## src/rtl/compression_pkg.sv

```systemverilog
// Shared types and defaults for the compression engine initiator.
package compression_pkg;

  localparam int unsigned DEF_DATA_W = 80;
  localparam int unsigned DEF_CODE_W = 8;

  // Engine command encodings.
  typedef enum logic [1:0] {
    CMD_NOP        = 2'b00,
    CMD_COMPRESS   = 2'b01,
    CMD_DECOMPRESS = 2'b10,
    CMD_INVALID    = 2'b11
  } cmd_t;

  // Engine response encodings; they mirror the command values.
  typedef enum logic [1:0] {
    RSP_IDLE   = 2'b00,
    RSP_COMP   = 2'b01,
    RSP_DECOMP = 2'b10,
    RSP_ERR    = 2'b11
  } rsp_t;

  typedef enum logic [1:0] {
    ST_OK      = 2'b00,
    ST_ENG_ERR = 2'b01,
    ST_TIMEOUT = 2'b10,
    ST_UNEXP   = 2'b11
  } status_t;

  typedef enum logic [1:0] {
    StIdle  = 2'b00,
    StIssue = 2'b01,
    StWait  = 2'b10,
    StResp  = 2'b11
  } init_state_t;

  // Command issued for a request op (0 = compress, 1 = decompress).
  function automatic cmd_t op_to_cmd(input logic op);
    return op ? CMD_DECOMPRESS : CMD_COMPRESS;
  endfunction

endpackage

```

## src/rtl/compression_initiator_if.sv

```systemverilog
// Host-side request/response streams of the compression initiator.
interface compression_initiator_if #(
  parameter int unsigned DATA_W = 80,
  parameter int unsigned CODE_W = 8
);

  logic              req_valid;
  logic              req_ready;
  logic              req_op;
  logic [DATA_W-1:0] req_data;
  logic [CODE_W-1:0] req_code;

  logic              rsp_valid;
  logic              rsp_ready;
  logic [1:0]        rsp_status;
  logic [DATA_W-1:0] rsp_data;
  logic [CODE_W-1:0] rsp_code;

  // Traffic source side.
  modport master (
    output req_valid, req_op, req_data, req_code, rsp_ready,
    input  req_ready, rsp_valid, rsp_status, rsp_data, rsp_code
  );

  // Initiator side.
  modport slave (
    input  req_valid, req_op, req_data, req_code, rsp_ready,
    output req_ready, rsp_valid, rsp_status, rsp_data, rsp_code
  );

endinterface

```

## src/rtl/sat_counter.sv

```systemverilog
// Saturating up-counter with synchronous clear.
module sat_counter #(
  parameter int unsigned WIDTH = 16
) (
  input  logic             clk,
  input  logic             reset,
  input  logic             inc,
  input  logic             clear,
  output logic [WIDTH-1:0] count
);

  logic [WIDTH-1:0] count_q;

  // Count up on inc, hold at all-ones.
  always_ff @(posedge clk or negedge reset) begin
    if (!reset) begin
      count_q <= '0;
    end else if (clear) begin
      count_q <= '0;
    end else if (inc && (count_q != '1)) begin
      count_q <= count_q + 1'b1;
    end
  end

  assign count = count_q;

endmodule

```

## src/rtl/compression_initiator.sv

```systemverilog
// Host-side initiator: issues one compress/decompress command to the engine,
// waits for its response (with timeout) and returns a status-tagged result.
module compression_initiator
  import compression_pkg::*;
#(
  parameter int unsigned DATA_W         = DEF_DATA_W,
  parameter int unsigned CODE_W         = DEF_CODE_W,
  parameter int unsigned TIMEOUT_CYCLES = 8,
  parameter int unsigned CNT_W          = 16
) (
  input  logic                    clk,
  input  logic                    reset,
  compression_initiator_if.slave  host,
  output logic [1:0]              eng_command,
  output logic [DATA_W-1:0]       eng_data_in,
  output logic [CODE_W-1:0]       eng_compressed_in,
  input  logic [CODE_W-1:0]       eng_compressed_out,
  input  logic [DATA_W-1:0]       eng_decompressed_out,
  input  logic [1:0]              eng_response,
  output logic [CNT_W-1:0]        ok_count,
  output logic [CNT_W-1:0]        err_count
);

  localparam logic [7:0] TimeoutLim = 8'(TIMEOUT_CYCLES);

  init_state_t       state_q, state_d;
  cmd_t              cmd_q, cmd_d;
  logic              op_q, op_d;
  logic [DATA_W-1:0] data_in_q, data_in_d;
  logic [CODE_W-1:0] code_in_q, code_in_d;
  logic [7:0]        wait_q, wait_d;
  status_t           status_q, status_d;
  logic [DATA_W-1:0] rsp_data_q, rsp_data_d;
  logic [CODE_W-1:0] rsp_code_q, rsp_code_d;

  rsp_t       eng_rsp;
  logic [7:0] wait_nxt;
  logic       timeout_hit;
  logic       rsp_fire;
  logic       ok_inc, err_inc;

  assign eng_rsp     = rsp_t'(eng_response);
  assign wait_nxt    = wait_q + 8'd1;
  assign timeout_hit = (eng_rsp == RSP_IDLE) && (wait_nxt == TimeoutLim);
  assign rsp_fire    = (state_q == StResp) && host.rsp_ready;
  assign ok_inc      = rsp_fire && (status_q == ST_OK);
  assign err_inc     = rsp_fire && (status_q != ST_OK);

  // State register.
  always_ff @(posedge clk or negedge reset) begin
    if (!reset) begin
      state_q <= StIdle;
    end else begin
      state_q <= state_d;
    end
  end

  // Next-state logic.
  always_comb begin
    state_d = state_q;
    unique case (state_q)
      StIdle:  if (host.req_valid) state_d = StIssue;
      StIssue: state_d = StWait;
      StWait:  if ((eng_rsp != RSP_IDLE) || timeout_hit) state_d = StResp;
      StResp:  if (host.rsp_ready) state_d = StIdle;
      default: state_d = StIdle;
    endcase
  end

  // Per-state datapath updates: engine pins, wait counter and result capture.
  always_comb begin
    cmd_d      = cmd_q;
    op_d       = op_q;
    data_in_d  = data_in_q;
    code_in_d  = code_in_q;
    wait_d     = wait_q;
    status_d   = status_q;
    rsp_data_d = rsp_data_q;
    rsp_code_d = rsp_code_q;
    unique case (state_q)
      StIdle: begin
        if (host.req_valid) begin
          op_d      = host.req_op;
          data_in_d = host.req_data;
          code_in_d = host.req_code;
          cmd_d     = op_to_cmd(host.req_op);
        end
      end
      StIssue: begin
        // Command is only visible to the engine for this one cycle.
        cmd_d  = CMD_NOP;
        wait_d = '0;
      end
      StWait: begin
        unique case (eng_rsp)
          RSP_IDLE: begin
            wait_d = wait_nxt;
            if (timeout_hit) status_d = ST_TIMEOUT;
          end
          RSP_ERR: status_d = ST_ENG_ERR;
          default: begin
            if (eng_rsp == rsp_t'(op_to_cmd(op_q))) begin
              status_d = ST_OK;
              if (op_q) begin
                rsp_data_d = eng_decompressed_out;
                rsp_code_d = '0;
              end else begin
                rsp_data_d = '0;
                rsp_code_d = eng_compressed_out;
              end
            end else begin
              status_d = ST_UNEXP;
            end
          end
        endcase
      end
      StResp: ;
      default: ;
    endcase
  end

  // Datapath registers.
  always_ff @(posedge clk or negedge reset) begin
    if (!reset) begin
      cmd_q      <= CMD_NOP;
      op_q       <= 1'b0;
      data_in_q  <= '0;
      code_in_q  <= '0;
      wait_q     <= '0;
      status_q   <= ST_OK;
      rsp_data_q <= '0;
      rsp_code_q <= '0;
    end else begin
      cmd_q      <= cmd_d;
      op_q       <= op_d;
      data_in_q  <= data_in_d;
      code_in_q  <= code_in_d;
      wait_q     <= wait_d;
      status_q   <= status_d;
      rsp_data_q <= rsp_data_d;
      rsp_code_q <= rsp_code_d;
    end
  end

  assign host.req_ready  = (state_q == StIdle);
  assign host.rsp_valid  = (state_q == StResp);
  assign host.rsp_status = status_q;
  assign host.rsp_data   = rsp_data_q;
  assign host.rsp_code   = rsp_code_q;

  assign eng_command       = cmd_q;
  assign eng_data_in       = data_in_q;
  assign eng_compressed_in = code_in_q;

  sat_counter #(
    .WIDTH (CNT_W)
  ) u_ok_cnt (
    .clk   (clk),
    .reset (reset),
    .inc   (ok_inc),
    .clear (1'b0),
    .count (ok_count)
  );

  sat_counter #(
    .WIDTH (CNT_W)
  ) u_err_cnt (
    .clk   (clk),
    .reset (reset),
    .inc   (err_inc),
    .clear (1'b0),
    .count (err_count)
  );

endmodule

```

## src/flat_wrapper.sv

```systemverilog
// flat-port wrapper written by rule: the top's interface ports become plain ports
module compression_initiator_flat import compression_pkg::*;
#(
  parameter int unsigned DATA_W         = DEF_DATA_W,
  parameter int unsigned CODE_W         = DEF_CODE_W,
  parameter int unsigned TIMEOUT_CYCLES = 8,
  parameter int unsigned CNT_W          = 16
)
  (clk, reset, eng_command, eng_data_in, eng_compressed_in, eng_compressed_out, eng_decompressed_out, eng_response, ok_count, err_count, host_req_valid, host_req_op, host_req_data, host_req_code, host_rsp_ready, host_req_ready, host_rsp_valid, host_rsp_status, host_rsp_data, host_rsp_code);
  compression_initiator_if #(.DATA_W(DATA_W), .CODE_W(CODE_W)) host_i ();
  input  logic clk;
  input  logic reset;
  output logic [1:0] eng_command;
  output logic [DATA_W-1:0] eng_data_in;
  output logic [CODE_W-1:0] eng_compressed_in;
  input  logic [CODE_W-1:0] eng_compressed_out;
  input  logic [DATA_W-1:0] eng_decompressed_out;
  input  logic [1:0] eng_response;
  output logic [CNT_W-1:0] ok_count;
  output logic [CNT_W-1:0] err_count;
  input wire logic [$bits(host_i.req_valid)-1:0] host_req_valid;
  input wire logic [$bits(host_i.req_op)-1:0] host_req_op;
  input wire logic [$bits(host_i.req_data)-1:0] host_req_data;
  input wire logic [$bits(host_i.req_code)-1:0] host_req_code;
  input wire logic [$bits(host_i.rsp_ready)-1:0] host_rsp_ready;
  output wire logic [$bits(host_i.req_ready)-1:0] host_req_ready;
  output wire logic [$bits(host_i.rsp_valid)-1:0] host_rsp_valid;
  output wire logic [$bits(host_i.rsp_status)-1:0] host_rsp_status;
  output wire logic [$bits(host_i.rsp_data)-1:0] host_rsp_data;
  output wire logic [$bits(host_i.rsp_code)-1:0] host_rsp_code;
  assign host_i.req_valid = host_req_valid;
  assign host_i.req_op = host_req_op;
  assign host_i.req_data = host_req_data;
  assign host_i.req_code = host_req_code;
  assign host_i.rsp_ready = host_rsp_ready;
  assign host_req_ready = host_i.req_ready;
  assign host_rsp_valid = host_i.rsp_valid;
  assign host_rsp_status = host_i.rsp_status;
  assign host_rsp_data = host_i.rsp_data;
  assign host_rsp_code = host_i.rsp_code;
  compression_initiator #(.DATA_W(DATA_W), .CODE_W(CODE_W), .TIMEOUT_CYCLES(TIMEOUT_CYCLES), .CNT_W(CNT_W)) u_core (.clk(clk), .reset(reset), .host(host_i), .eng_command(eng_command), .eng_data_in(eng_data_in), .eng_compressed_in(eng_compressed_in), .eng_compressed_out(eng_compressed_out), .eng_decompressed_out(eng_decompressed_out), .eng_response(eng_response), .ok_count(ok_count), .err_count(err_count));
endmodule
```

## config.mk

```make
export PLATFORM = asap7
export DESIGN_NAME = compression_initiator_flat
export DESIGN_NICKNAME = d
export VERILOG_FILES = /design/src/rtl/compression_pkg.sv /design/src/rtl/compression_initiator_if.sv /design/src/rtl/sat_counter.sv /design/src/rtl/compression_initiator.sv /design/src/flat_wrapper.sv
export SDC_FILE = /design/constraint.sdc
export NUM_CORES = 1
export LEC_CHECK = 0
export ABC_AREA = 1
export BUFFER_PORTS_ARGS = -buffer_cell BUFx3_ASAP7_75t_R
export CORE_UTILIZATION = 35
export CORNER = BC
export CTS_BUF_LIST = BUFx16f_ASAP7_75t_R
export CTS_CLUSTER_SIZE = 28
export DETAILED_ROUTE_END_ITERATION = 8
export HOLD_SLACK_MARGIN = 8.0
export PLACE_DENSITY_LB_ADDON = 0.3
export SLEW_MARGIN = 20
export SYNTH_ARGS = -nofsm -noshare
export SYNTH_HDL_FRONTEND = slang
export SYNTH_SLANG_ARGS = --single-unit
export TNS_END_PERCENT = 30
```

## constraint.sdc

```tcl
# times in ps, capacitances in fF
create_clock -name clk -period 401 [get_ports clk]
set_input_delay 0 -clock clk [delete_from_list [all_inputs] [get_ports clk]]
set_output_delay 0 -clock clk [all_outputs]
set_load 3 [all_outputs]
```

---- After elaboration in Yosys (flattened, before gate mapping) ----
Cells that the tools add are included.
cells by class
  bitwise logic cells ..................... 1
  equality and inequality tests ........... 13
  reduce and logical (&&, ||, !) cells .... 21
  add/subtract/negate cells ............... 3
  multiplexer cells ....................... 15
operators with widths
  cell                                                                      count
  80-bit two-way mux                                                        1
  16-bit by 1-bit adder with 16-bit output (second input constant)          2
  16-bit inequality test (second input constant)                            2
  2-bit two-way mux                                                         8
  8-bit two-way mux                                                         2
  8-bit case mux with 2 select lines                                        1
  8-bit by 1-bit adder with 8-bit output (second input constant)            1
  8-bit by 4-bit == test with 1-bit output (second input constant)          1
  2-bit case mux with 2 select lines                                        2
  2-bit case mux with 4 select lines                                        1
  2-bit AND reduction                                                       4
  2-bit nonzero test                                                        4
  2-bit == test (second input constant)                                     3
  1-bit logical AND                                                         6
  2-bit logical NOT                                                         3
  2-bit by 1-bit inequality test with 1-bit output (second input constant)  3
  3-bit AND reduction                                                       2
  2-bit inequality test (second input constant)                             2
  2-bit by 1-bit == test with 1-bit output (second input constant)          1
  2-bit == test                                                             1
  2-bit OR reduction                                                        1
  1-bit logical OR                                                          1
  1-bit NOT                                                                 1
storage, ports and cells
  register bits after elaboration ......... 223
  output and inout port bits .............. 214
  input bits .............................. 183

---- Longest topological paths before layout ----
Gate-level depths: netlist (run 1).
  depth after elaboration ................. 6
  depth in mapped cells ................... 9
  gate-level depth less buffers ........... 9

---- Modules after synthesis ----
A second synthesis (run 1) with hierarchy kept.
unflattened totals
  cell total of the unflattened synthesis .. 1,165
  area, all modules ....................... 160.715 um^2
by module, submodules not included
  module                 area an instance (um^2)  times used  cells each  sequential area each (um^2)
  compression_initiator  124.994                  1           875         72.404
  sat_counter            17.860                   2           145         6.065

---- Worst setup path after synthesis (run 1) ----
OpenSTA, ideal clock, no wires.
  path kind ............................... reg2reg
  start point ............................. reg u_core.state_q[1]
  end point ............................... reg u_core.rsp_data_q[28], in the netlist u_core.host.rsp_data[28]
  library setup time ...................... 14.7 ps
  slack ................................... 196.3 ps
  period minus slack after synthesis ...... 204.7 ps
  buffers on the path ..................... 2
  arrival ................................. 190.1 ps
  data required time ...................... 386.3 ps
  stages on the path, launching flop included .. 10
  cells stage by stage .................... DFFASRHQNx1 -> INVx3 -> AND2x4 -> AND2x2 -> INVx2 -> NOR2x2 -> BUFx6f -> BUFx4f -> AND3x1 -> AO21x2
on the way
  word-level cells in the longest chain between the ends .. 2
RTL lines
  what                                  line                          text
  start, declared                       compression_initiator.sv:26   init_state_t state_q, state_d;
  start signal, assigned                compression_initiator.sv:52   state_q <= StIdle;
  start signal, assigned                compression_initiator.sv:54   state_q <= state_d;
  2-bit == test                         compression_initiator.sv:80   unique case (state_q)
  3-bit AND reduction (no source line)  n/a
  end signal, assigned                  compression_initiator.sv:140  rsp_data_q <= rsp_data_d;
  end, declared                         compression_initiator.sv:33   logic [DATA_W-1:0] rsp_data_q, rsp_data_d;
Every way passes these cells.
A chain may end at the register's enable or synchronous reset.

---- Worst setup path in the final report (run 1) ----
  start point ............................. reg u_core.op_q
  end point ............................... reg u_core.rsp_data_q[31], in the netlist u_core.host.rsp_data[31]
on the way
  word-level cells in the longest chain between the ends .. 3
RTL lines
  what                                  line                          text
  start, declared                       compression_initiator.sv:28   logic op_q, op_d;
  start signal, assigned                compression_initiator.sv:135  op_q <= op_d;
  2-bit two-way mux                     compression_pkg.sv:39         return op ? CMD_DECOMPRESS : CMD_COMPRESS;
  2-bit == test                         compression_initiator.sv:102  if (eng_rsp == rsp_t'(op_to_cmd(op_q))) begin
  3-bit AND reduction (no source line)  n/a
Several ways; a longest one is shown, not always the timed one.

==> results of run 1 <==
worst paths after layout:
check | startpoint | to | slack, ps | cells after the start
worst max-delay path | u_core.op_q$_DFFE_PN0P_ | u_core.host.rsp_data[31]$_DFFE_PN0P_ | 66 | 8
worst min-delay path | host_req_data[67] | u_core.eng_data_in[67]$_DFFE_PN0P_ | -5 | 5
worst max register to register | u_core.op_q$_DFFE_PN0P_ | u_core.host.rsp_data[31]$_DFFE_PN0P_ | 66 | 8
worst min register to register | u_core.u_err_cnt.count[6]$_DFFE_PN0P_ | u_core.u_err_cnt.count[6]$_DFFE_PN0P_ | 43 | 1
max in group asynchronous | reset | u_core.host.rsp_data[56]$_DFFE_PN0P_ | 317 | 5
min in group asynchronous | reset | u_core.eng_data_in[40]$_DFFE_PN0P_ | 8 | 5
through the flow:
step                      utilization  cells  hold WS (ps)  instance area, um^2  setup WS [ps]
after floorplan                     -   1289         -16.9                  162            196
after global placement          0.465   1796          13.9                  198            121
after detailed placement        0.465   1796          14.0                  198            117
after CTS                       0.540   2186         -36.8                  230           91.2
after global routing            0.615   2625         -5.82                  262           62.7
final                           0.615   2625         -4.58                  262           65.7
layer usage:
metal / GRT usage / wire length [um] / vias to the layer above
M1: - / - / 5851
M2: 0.193 / 1520 / 8016
M3: 0.198 / 2550 / 1015
M4: 0.0310 / 464 / 277
M5: 0.0386 / 285 / 4
M6: 0 / 0 / 4
M7: 0 / 6 / -
state kept, by name, summed over array words and instances, names as in the netlist:
| signal | flops |
|---|---|
| u_core.u_err_cnt.count | 16 |
| u_core.host.rsp_data | 80 |
| u_core.eng_data_in | 80 |
| u_core.state_q | 2 |
| u_core.eng_command | 2 |
| u_core.op_q | 1 |
| u_core.u_ok_cnt.count | 16 |
| u_core.wait_q | 8 |
| u_core.host.rsp_code | 8 |
| u_core.host.rsp_status | 2 |
| u_core.eng_compressed_in | 8 |
where the power goes:
part	switching [mW]	internal [mW]
clock network	0.302	0.348
registers	0.220	1.19
logic	1.17	1.28
worst register-to-register path: cells and delay by family, from the launching register on:
family                 cells  stage delay [ps]
flip-flops                 1               69
AND/OR/NAND/NOR            2              105
AO/OA/AOI/OAI              2               44
buffers and inverters      4              104
layout by cell type (no fill, tap or decap), drive strengths merged, types with 3 or more instances in the layout:
| master | Yosys | final |
|---|---|---|
| AND2 | 16 | 16 |
| AND3 | 98 | 98 |
| AND4 | 3 | 3 |
| AO21 | 188 | 188 |
| AO32 | 7 | 7 |
| AOI21 | 12 | 12 |
| BUF | 53 | 1228 |
| DFFASRHQN | 223 | 223 |
| INV | 243 | 252 |
| NAND2 | 41 | 41 |
| NAND3 | 8 | 8 |
| NOR2 | 125 | 125 |
| NOR3 | 4 | 4 |
| OAI21 | 17 | 17 |
| TIEHI | 1 | 223 |
| XOR2 | 18 | 18 |
final cells by class:
cell class | instances | area, um^2
clock buffer | 15 | 4.81
clock inverter | 9 | 0.481
fill | 1901 | 164
inverter | 243 | 10.7
multi-input combinational | 547 | 52.9
sequential | 223 | 84.5
tap | 152 | 4.43
tie | 223 | 9.75
timing repair buffer | 1213 | 94.6
logic make-up after synthesis:
| kind of cell | Yosys count | synth area share |
|---|---|---|
| compound gates | 230 | 0.144 |
| xor+xnor | 18 | 0.0191 |
| buf+inv | 296 | 0.0982 |
| flops | 223 | 0.555 |
| other cells | 1 | 0.000287 |
| simple gates | 299 | 0.184 |
repair_timing:
item | CTS | global route
gates resized for setup | 0 | 0
hold endpoints to repair | 274 | 249
hold buffers | 366 | 439
==> run_results.csv, run 1 <==
group,metric,value,unit
status,outcome,"finished with violations",
status,failed_checks,"negative hold slack",
sta,holdWs,-4.58,ps
clocking,worst_skew_pair.late_latency,55,ps
yosys,post_synth_most_frequent_cells,"INVx1_ASAP7_75t_R, DFFASRHQNx1_ASAP7_75t_R, AO21x1_ASAP7_75t_R",
yosys,synth_seq_area_share,0.555,
min_path,hp-class,"in2reg",
route,drt_pass1_iterations,4,
power_and_ir_drop,p_per_area,17200,nW/um^2
setup_path,critical_path.cell_chain,"INVx2, AO21x1, NOR2x2, BUFx3, AND3x1, BUFx2, AO21x2, BUFx2",
route,vias_per_cell,5.78,
power_and_ir_drop,total_power,4.51,mW
sta,rsz_0062_raised_after_global_routing,"no",
yosys,synthCells,1067,
clocking,clock_tree_from_tritoncts,"built",
yosys,synth-seq-cells,223,
yosys,synth_area_leader_cell,"DFFASRHQNx1_ASAP7_75t_R",
final_layout,area_growth_syn_to_layout,72.2,%
power_and_ir_drop,peakVddDrop,7.34,mV
setup_path,crit_path_start_kind,"flip-flop",
yosys,synth_top_area_share,0.555,
clocking,clk_transition_reported_paths,13,ps
clocking,postCtsSetupRepairBufs,0,
sta,worst_pin_slew,196,ps
final_layout,finish.net_count,2648,
yosys,synth-main-ff-cell,"DFFASRHQNx1_ASAP7_75t_R",
setup_path,crit_path_class,"reg2reg",
floorplan,die_width,22.9,um
setup_path,critPathTopFamily,"buffers and inverters",
run,drv.max_cap_violation_count,0,
route,drt_iter0_drc,312,
setup_path,timing.critical_path.required,440,ps
power_and_ir_drop,power.static_leakage,138,nW
route,drt-wirelength-per-cell,1.84,um
setup_path,timing.critical_path.fanout_max,48,
floorplan,chipHeight,22.9,um
global_routing,grt_start_max_net_pins,89,
sta,setup_violations,0,
setup_path,crit_path_frequent_cell,"BUFx2_ASAP7_75t_R",
setup_path,crit_path_top_delay_cell,"DFFASRHQNx1_ASAP7_75t_R",
global_routing,grt_usage,0.0942,
yosys,netlist_top_cells_area,"DFFASRHQNx1_ASAP7_75t_R, AO21x1_ASAP7_75t_R, INVx1_ASAP7_75t_R",
place,finalWeightedCongestion,0.555,
sta,final.setup_skew,4.91,ps
yosys,synth_async_sr_flop_share,1.00,
sta,final-max-slew-violation-count,0,
yosys,synth.lib_cells_used.distinct,37,
route,vias,15200,
floorplan,initial_core_util,0.357,
sta,period_needed,335,ps
setup_path,highest_cell_delay_on_the_worst_timing_path,69,ps
global_routing,global_route.overflow_total,0,
final_layout,diodes,0,
clocking,numCtsBuffers,14,
place,dp.final_hpwl,2900,um
route,antenna_left,0,
clocking,numClockSinks,223,
floorplan,core-area,427,um^2
final_layout,final_layout_size_suffix_gt1_frac,0.529,
floorplan,row_count,76,
sta,maxClockFrequency,2.98,GHz
sta,hold_viol_final,8,
sta,timing.max_slew.rel_slack,0.387,
floorplan,ioPinCount,397,
setup_path,arrival_time_of_data_at_the_critical_path_endpoint,374,ps
clocking,cts_max_path_buffers,3,
setup_path,timing.critical_path.buf_inv,4,
global_routing,first_global_vias,12500,
floorplan,floorplan_die_area,523,um^2
clocking,h_tree_levels,1,
route,drc_violations_left,0,
sta,period_share,0.836,
place,place.port_buffers,396,
yosys,synth_area_per_cell,0.143,um^2
clocking,root_cell_of_the_clock_tree,"BUFx16f_ASAP7_75t_R",
setup_path,worstSetupEndpointType,"flip-flop",
yosys,syn_std_cell_area,152,um^2
yosys,yosysWarningCount,1,
global_routing,grt_first_pass_wirelength,6460,um
yosys,synth_most_common_cell,"INVx1_ASAP7_75t_R",
route,routed_wl,4830,um
sta,fin_tns_setup,0,ps
Note: power is estimated with default switching activity, not from simulation.
==> run 2: changes to the inputs <==
- clock period: 401 -> 270 ps (I/O delays scaled with it)
==> run_results.csv, run 2 (synthesized netlist as in run 1, its figures left out) <==
group,metric,value,unit
final_layout,diodes,0,
route,drt_pass1_iterations,4,
global_routing,grt.busiest_layer,"M2",
sta,rsz_0062_raised_after_global_routing,"no",
route,vias_per_cell,5.83,
floorplan,core-area,427,um^2
global_routing,global_route.overflow_total,0,
setup_path,crit-reg2reg-launch,"u_core.state_q[0]$_DFFE_PN0P_",
sta,period_share,0.980,
floorplan,row_count,76,
route,drc_violations_left,0,
setup_path,reg2reg_setup_slack,5,ps
route,vias,15400,
min_path,worstHoldPathCells,6,
sta,setup_violations,0,
clocking,h_tree_levels,1,
min_path,hold_path_end,"u_core.host.rsp_data[59]$_DFFE_PN0P_",
setup_path,crit_path_start_kind,"flip-flop",
place,finalWeightedCongestion,0.552,
sta,hold_viol_final,0,
clocking,numClockSinks,223,
route,wl_m4,547,um
min_path,hold_path_startpoint,"eng_decompressed_out[59]",
setup_path,crit_path_class,"reg2reg",
final_layout,finish.net_count,2659,
clocking,cts_resized,0,
place,dp.final_hpwl,2900,um
clocking,clock_tree_from_tritoncts,"built",
global_routing,grt_first_pass_wirelength,6520,um
route,antenna_left,0,
setup_path,worstSetupEndpointType,"flip-flop",
floorplan,floorplan_die_area,523,um^2
setup_path,r2r.worst_path.cells,9,
floorplan,ioPinCount,397,
clocking,worst_skew_pair.late_latency,56,ps
final_layout,layout.cells.most_common_list,"BUFx2_ASAP7_75t_R, BUFx3_ASAP7_75t_R, INVx1_ASAP7_75t_R",
power_and_ir_drop,peakVddDrop,10.9,mV
setup_path,crit-reg2reg-capture,"u_core.host.rsp_data[53]$_DFFE_PN0P_",
power_and_ir_drop,p_per_area,25400,nW/um^2
place,place.port_buffers,396,
sta,maxClockFrequency,3.78,GHz
global_routing,global_routing_m2_resource_utilization,0.198,
clocking,clk_transition_reported_paths,13,ps
floorplan,initial_core_util,0.357,
final_layout,nFillCells,1831,
global_routing,grt.m4_usage,0.0344,
clocking,numCtsBuffers,14,
global_routing,grt_start_max_net_pins,73,
setup_path,timing.critical_path.required,312,ps
sta,fin_tns_setup,0,ps
final_layout,area_growth_syn_to_layout,73.1,%
sta,timing.max_slew.rel_slack,0.232,
floorplan,chipHeight,22.9,um
sta,final.setup_skew,7.47,ps
power_and_ir_drop,total_power,6.69,mW
setup_path,arrival_time_of_data_at_the_critical_path_endpoint,306,ps
sta,period_needed,265,ps
route,m2Wirelength,1530,um
route,routed_wl,4950,um
floorplan,die_width,22.9,um
final_layout,final_layout_size_suffix_gt1_frac,0.531,
sta,worst_pin_slew,246,ps
route,drt_iter0_drc,351,
clocking,root_cell_of_the_clock_tree,"BUFx16f_ASAP7_75t_R",
route,drt-wirelength-per-cell,1.88,um
global_routing,grt_usage,0.0944,
sta,final-max-slew-violation-count,0,
setup_path,startpoint,"u_core.state_q[0]$_DFFE_PN0P_",
status,outcome,"completed",
global_routing,first_global_vias,12600,
global_routing,m3_usage,0.191,
min_path,hp-class,"in2reg",
route,routed-wl-m3,2580,um
final_layout,layout_commonest_cell,"BUFx2_ASAP7_75t_R",
power_and_ir_drop,power.static_leakage,139,nW
run,drv.max_cap_violation_count,0,
clocking,cts_max_path_buffers,3,
setup_path,timing.critical_path.fanout_max,50,
[run 2: critical path, stage by stage (launching register included)]
cell and delay, ps:
DFFASRHQNx1_ASAP7_75t_R 69, AND2x4_ASAP7_75t_R 28, AND2x2_ASAP7_75t_R 16, INVx2_ASAP7_75t_R 6, NOR2x2_ASAP7_75t_R 15, BUFx6f_ASAP7_75t_R 29, AND3x1_ASAP7_75t_R 27, BUFx2_ASAP7_75t_R 14
AO21x1_ASAP7_75t_R 11, BUFx2_ASAP7_75t_R 13
[run 2: metal layers]
| metal | vias up | share of wire |
|---|---|---|
| M4 | 288 | 0.11 |
| M5 | 0 | 0.058 |
| M2 | 8069 | 0.31 |
| M1 | 5872 | - |
| M6 | 0 | 0 |
| M3 | 1144 | 0.52 |
| M7 | - | 0 |
[run 2: report_power, final]
group | internal (mW) | switching (mW) | total (mW)
Clock | 0.516 | 0.454 | 0.970
Sequential | 1.76 | 0.321 | 2.09
Combinational | 1.87 | 1.76 | 3.63
[run 2: worst max-delay path by stage]
stage	depth (start not counted)	to	slack, ps
final	9	u_core.host.rsp_data[53]$_DFFE_PN0P_	5
after global routing	9	u_core.host.rsp_data[57]$_DFFE_PN0P_	5
after CTS	9	u_core.host.rsp_data[53]$_DFFE_PN0P_	16
after detailed placement	5	u_core.u_err_cnt.count[0]$_DFFE_PN0P_	38
after global placement	5	u_core.u_err_cnt.count[0]$_DFFE_PN0P_	42
after floorplan	9	u_core.host.rsp_data[28]$_DFFE_PN0P_	65
[run 2: area by class of cell]
class / count / area [um^2] / share of cell area
clock buffer: 15 / 4.81 / 0.0183
tie: 223 / 9.75 / 0.0370
clock inverter: 8 / 0.452 / 0.00171
inverter: 243 / 10.7 / 0.0407
tap: 152 / 4.43 / 0.0168
timing repair buffer: 1224 / 96.0 / 0.364
sequential: 223 / 84.5 / 0.321
multi-input combinational: 547 / 52.9 / 0.201
[run 2: stage by stage]
step | utilization | instance area, um^2 | setup WS (ps) | std cells | hold slack, ps
5_1_grt | 0.618 | 264 | 5.08 | 2635 | 2.79
3_5_place_dp | 0.468 | 199 | 38.3 | 1805 | 13.4
3_3_place_gp | 0.468 | 199 | 41.9 | 1805 | 13.9
4_1_cts | 0.542 | 231 | 16.3 | 2194 | -37.0
6_report | 0.618 | 264 | 5.34 | 2635 | 4.09
2_1_floorplan | - | 162 | 65.3 | 1289 | -16.9
[run 2: what timing repair did]
action	CTS	global route
endpoints found under the setup margin	0	1
setup buffers	0	1
endpoints found under the hold margin	257	173
hold buffers	366	440
==> run 3: changes to the inputs <==
- SYNTH_HIERARCHICAL: not set -> 1
- SYNTH_MINIMUM_KEEP_SIZE: not set -> 0
==> run_results.csv, run 3 <==
group,metric,value,unit
status,outcome,"finished with violations",
status,failed_checks,"negative setup slack",
floorplan,ioPinCount,397,
route,drt_pass1_iterations,4,
final_layout,final_layout_size_suffix_gt1_frac,0.510,
yosys,synth.lib_cells_used.distinct,35,
yosys,synth_seq_area_share,0.526,
sta,period_needed,270,ps
route,drt-wirelength-per-cell,1.92,um
place,post_dp_cell_area,208,um^2
final_layout,finish.net_count,2770,
floorplan,chipHeight,23.4,um
power_and_ir_drop,seq_power_share,0.306,
yosys,synth-seq-cells,223,
power_and_ir_drop,power_switching_share,0.381,
floorplan,floorplan_die_area,549,um^2
global_routing,grt.busiest_layer,"M2",
global_routing,m3_usage,0.188,
final_layout,diodes,0,
global_routing,first_global_vias,13400,
route,vias_per_cell,5.94,
yosys,netlist_top_cells_area,"DFFASRHQNx1_ASAP7_75t_R, AO21x1_ASAP7_75t_R, NOR2x1_ASAP7_75t_R",
final_layout,nFillCells,1924,
sta,worst_pin_slew,235,ps
clocking,numClockSinks,223,
place,place.port_buffers,396,
power_and_ir_drop,p_comb_frac,0.553,
yosys,synth_top_area_share,0.526,
final_layout,layout.cells.most_common_list,"BUFx2_ASAP7_75t_R, BUFx3_ASAP7_75t_R, INVx1_ASAP7_75t_R",
global_routing,global_routing_m2_resource_utilization,0.203,
yosys,syn_std_cell_area,161,um^2
final_layout,layout_commonest_cell,"BUFx2_ASAP7_75t_R",
sta,hold_viol_final,0,
route,antenna_left,0,
sta,final-max-slew-violation-count,0,
clocking,clock_tree_from_tritoncts,"built",
clocking,cts_resized,0,
final_layout,footprint_of_the_multi_input_gates,60.2,um^2
clocking,worst_skew_pair.late_latency,56,ps
global_routing,grt_first_pass_wirelength,6850,um
setup_path,timing.critical_path.fanout_max,77,
route,vias,16300,
sta,setup_violations,1,
sta,timing.max_slew.rel_slack,0.265,
sta,fin_tns_setup,-0.0925,ps
floorplan,row_count,79,
sta,period_share,1.00,
power_and_ir_drop,peakVddDrop,17.9,mV
global_routing,grt_usage,0.0943,
global_routing,grt.m4_usage,0.0460,
sta,finalWorstSetupSlack,-0.0925,ps
yosys,post_synth_most_frequent_cells,"INVx1_ASAP7_75t_R, DFFASRHQNx1_ASAP7_75t_R, AO21x1_ASAP7_75t_R",
yosys,yosysWarningCount,35,
sta,holdWs,8.76,ps
route,drt_iter0_drc,317,
setup_path,arrival_time_of_data_at_the_critical_path_endpoint,312,ps
yosys,synth_async_sr_flop_share,1.00,
clocking,clk_transition_reported_paths,14,ps
floorplan,die_width,23.4,um
clocking,h_tree_levels,1,
clocking,numCtsBuffers,14,
floorplan,initial_core_util,0.352,
setup_path,crit_path_start_kind,"flip-flop",
setup_path,worstSetupEndpointType,"flip-flop",
yosys,synthCells,1165,
power_and_ir_drop,power.static_leakage,143,nW
final_layout,ff_latch_area,84.5,um^2
power_and_ir_drop,power.net_switching,2.68,mW
setup_path,crit_path_class,"reg2reg",
place,dp.final_hpwl,3080,um
setup_path,timing.critical_path.required,312,ps
power_and_ir_drop,power.internal,4.37,mW
power_and_ir_drop,p_per_area,25800,nW/um^2
clocking,root_cell_of_the_clock_tree,"BUFx16f_ASAP7_75t_R",
floorplan,core-area,456,um^2
final_layout,final_cell_area,273,um^2
yosys,synth_area_per_cell,0.138,um^2
yosys,synth_area_leader_cell,"DFFASRHQNx1_ASAP7_75t_R",
clocking,cts_max_path_buffers,3,
place,finalWeightedCongestion,0.569,
route,routed_wl,5290,um
power_and_ir_drop,clock_power_share,0.141,
global_routing,grt_start_max_net_pins,78,
sta,maxClockFrequency,3.70,GHz
place,detailedPlace.worstSlack,37.8,ps
sta,final.setup_skew,7.22,ps
yosys,synth-main-ff-cell,"DFFASRHQNx1_ASAP7_75t_R",
min_path,hp-class,"in2reg",
run,drv.max_cap_violation_count,0,
global_routing,global_route.overflow_total,0,
final_layout,area_growth_syn_to_layout,70.0,%
route,drc_violations_left,0,
yosys,synth_most_common_cell,"INVx1_ASAP7_75t_R",
==> run 3: cell count changes in the layout (fill, tap and decap cells not counted), sizes merged, moves of 3 or more <==
cell / previous run / this run
NAND2: 41 / 79
OAI21: 17 / 45
OR2: 1 / 6
TIELO: 0 / 8
AOI21: 12 / 25
AND2: 16 / 8
AO32: 7 / 4
INV: 251 / 258
XOR2: 18 / 8
OA21: 1 / 5
NOR2: 125 / 145
BUF: 1239 / 1254
==> run 3: kinds of logic after synthesis <==
logic type,synth area share
flops,0.526
other cells,0.00109
simple gates,0.199
buf+inv,0.0989
compound gates,0.167
xor+xnor,0.00816
==> run 3: power groups by stage <==
stage	sequential, mW	clock [mW]	combinational (mW)
finish	2.16	0.996	3.90
global placement	2.16	0	2.98
floorplan	2.12	0	1.97
global route	2.18	1.03	4.04
detailed placement	2.16	0	2.99
CTS	2.14	1.00	3.49
==> run 3: path summary, 6_finish.rpt <==
| kind | start | end | slack (ps) | cells after the start |
|---|---|---|---|---|
| min in group asynchronous | reset | u_core/u_ok_cnt/count[6]$_DFFE_PN0P_ | 23 | 6 |
| max reg2reg | u_core/op_q$_DFFE_PN0P_ | u_core/host.rsp_data[20]$_DFFE_PN0P_ | -0.09 | 8 |
| max | u_core/op_q$_DFFE_PN0P_ | u_core/host.rsp_data[20]$_DFFE_PN0P_ | -0.09 | 8 |
| min | eng_response[0] | u_core/host.rsp_status[1]$_DFFE_PN0P_ | 9 | 8 |
| min reg2reg | u_core/u_ok_cnt/count[1]$_DFFE_PN0P_ | u_core/u_ok_cnt/count[1]$_DFFE_PN0P_ | 47 | 1 |
| max in group asynchronous | reset | u_core/u_err_cnt/count[15]$_DFFE_PN0P_ | 167 | 6 |
==> run 3: stage by stage <==
step / total power, mW / cells / util
2_1_floorplan: 4.09 / 1392 / -
3_3_place_gp: 5.14 / 1908 / 0.456
3_5_place_dp: 5.16 / 1908 / 0.456
4_1_cts: 6.63 / 2320 / 0.530
5_1_grt: 7.25 / 2752 / 0.599
6_report: 7.05 / 2752 / 0.599
==> run 3: layout make-up <==
class | count | area share
repair buffers | 1239 | 0.356
flip-flops and latches | 223 | 0.309
multi-input cells | 628 | 0.221
inverters | 250 | 0.0402
tie cells | 231 | 0.0370
clock buffers | 15 | 0.0176
well taps | 158 | 0.0169
clock inverters | 8 | 0.00219
==> run 3: repair_timing <==
item                                    CTS  global route
endpoints found under the hold margin   258           168
hold buffers                            389           431
setup buffers                             0             1
endpoints found under the setup margin    0             7
==> run 3: critical path: stages (launching register included) <==
cell                     delay, ps
DFFASRHQNx1_ASAP7_75t_R         43
BUFx3_ASAP7_75t_R               22
OA21x2_ASAP7_75t_R              24
NOR2x2_ASAP7_75t_R              22
BUFx6f_ASAP7_75t_R              33
AND3x1_ASAP7_75t_R              34
BUFx2_ASAP7_75t_R               14
AO21x1_ASAP7_75t_R              11
BUFx2_ASAP7_75t_R               13
==> run 3: per-layer routing <==
metal,part of all wire,routed length (um),up-vias
M7,0,0,-
M6,0,0,0
M5,0.051,271,0
M4,0.13,684,271
M3,0.49,2600,1326
M2,0.33,1730,8550
M1,-,-,6194
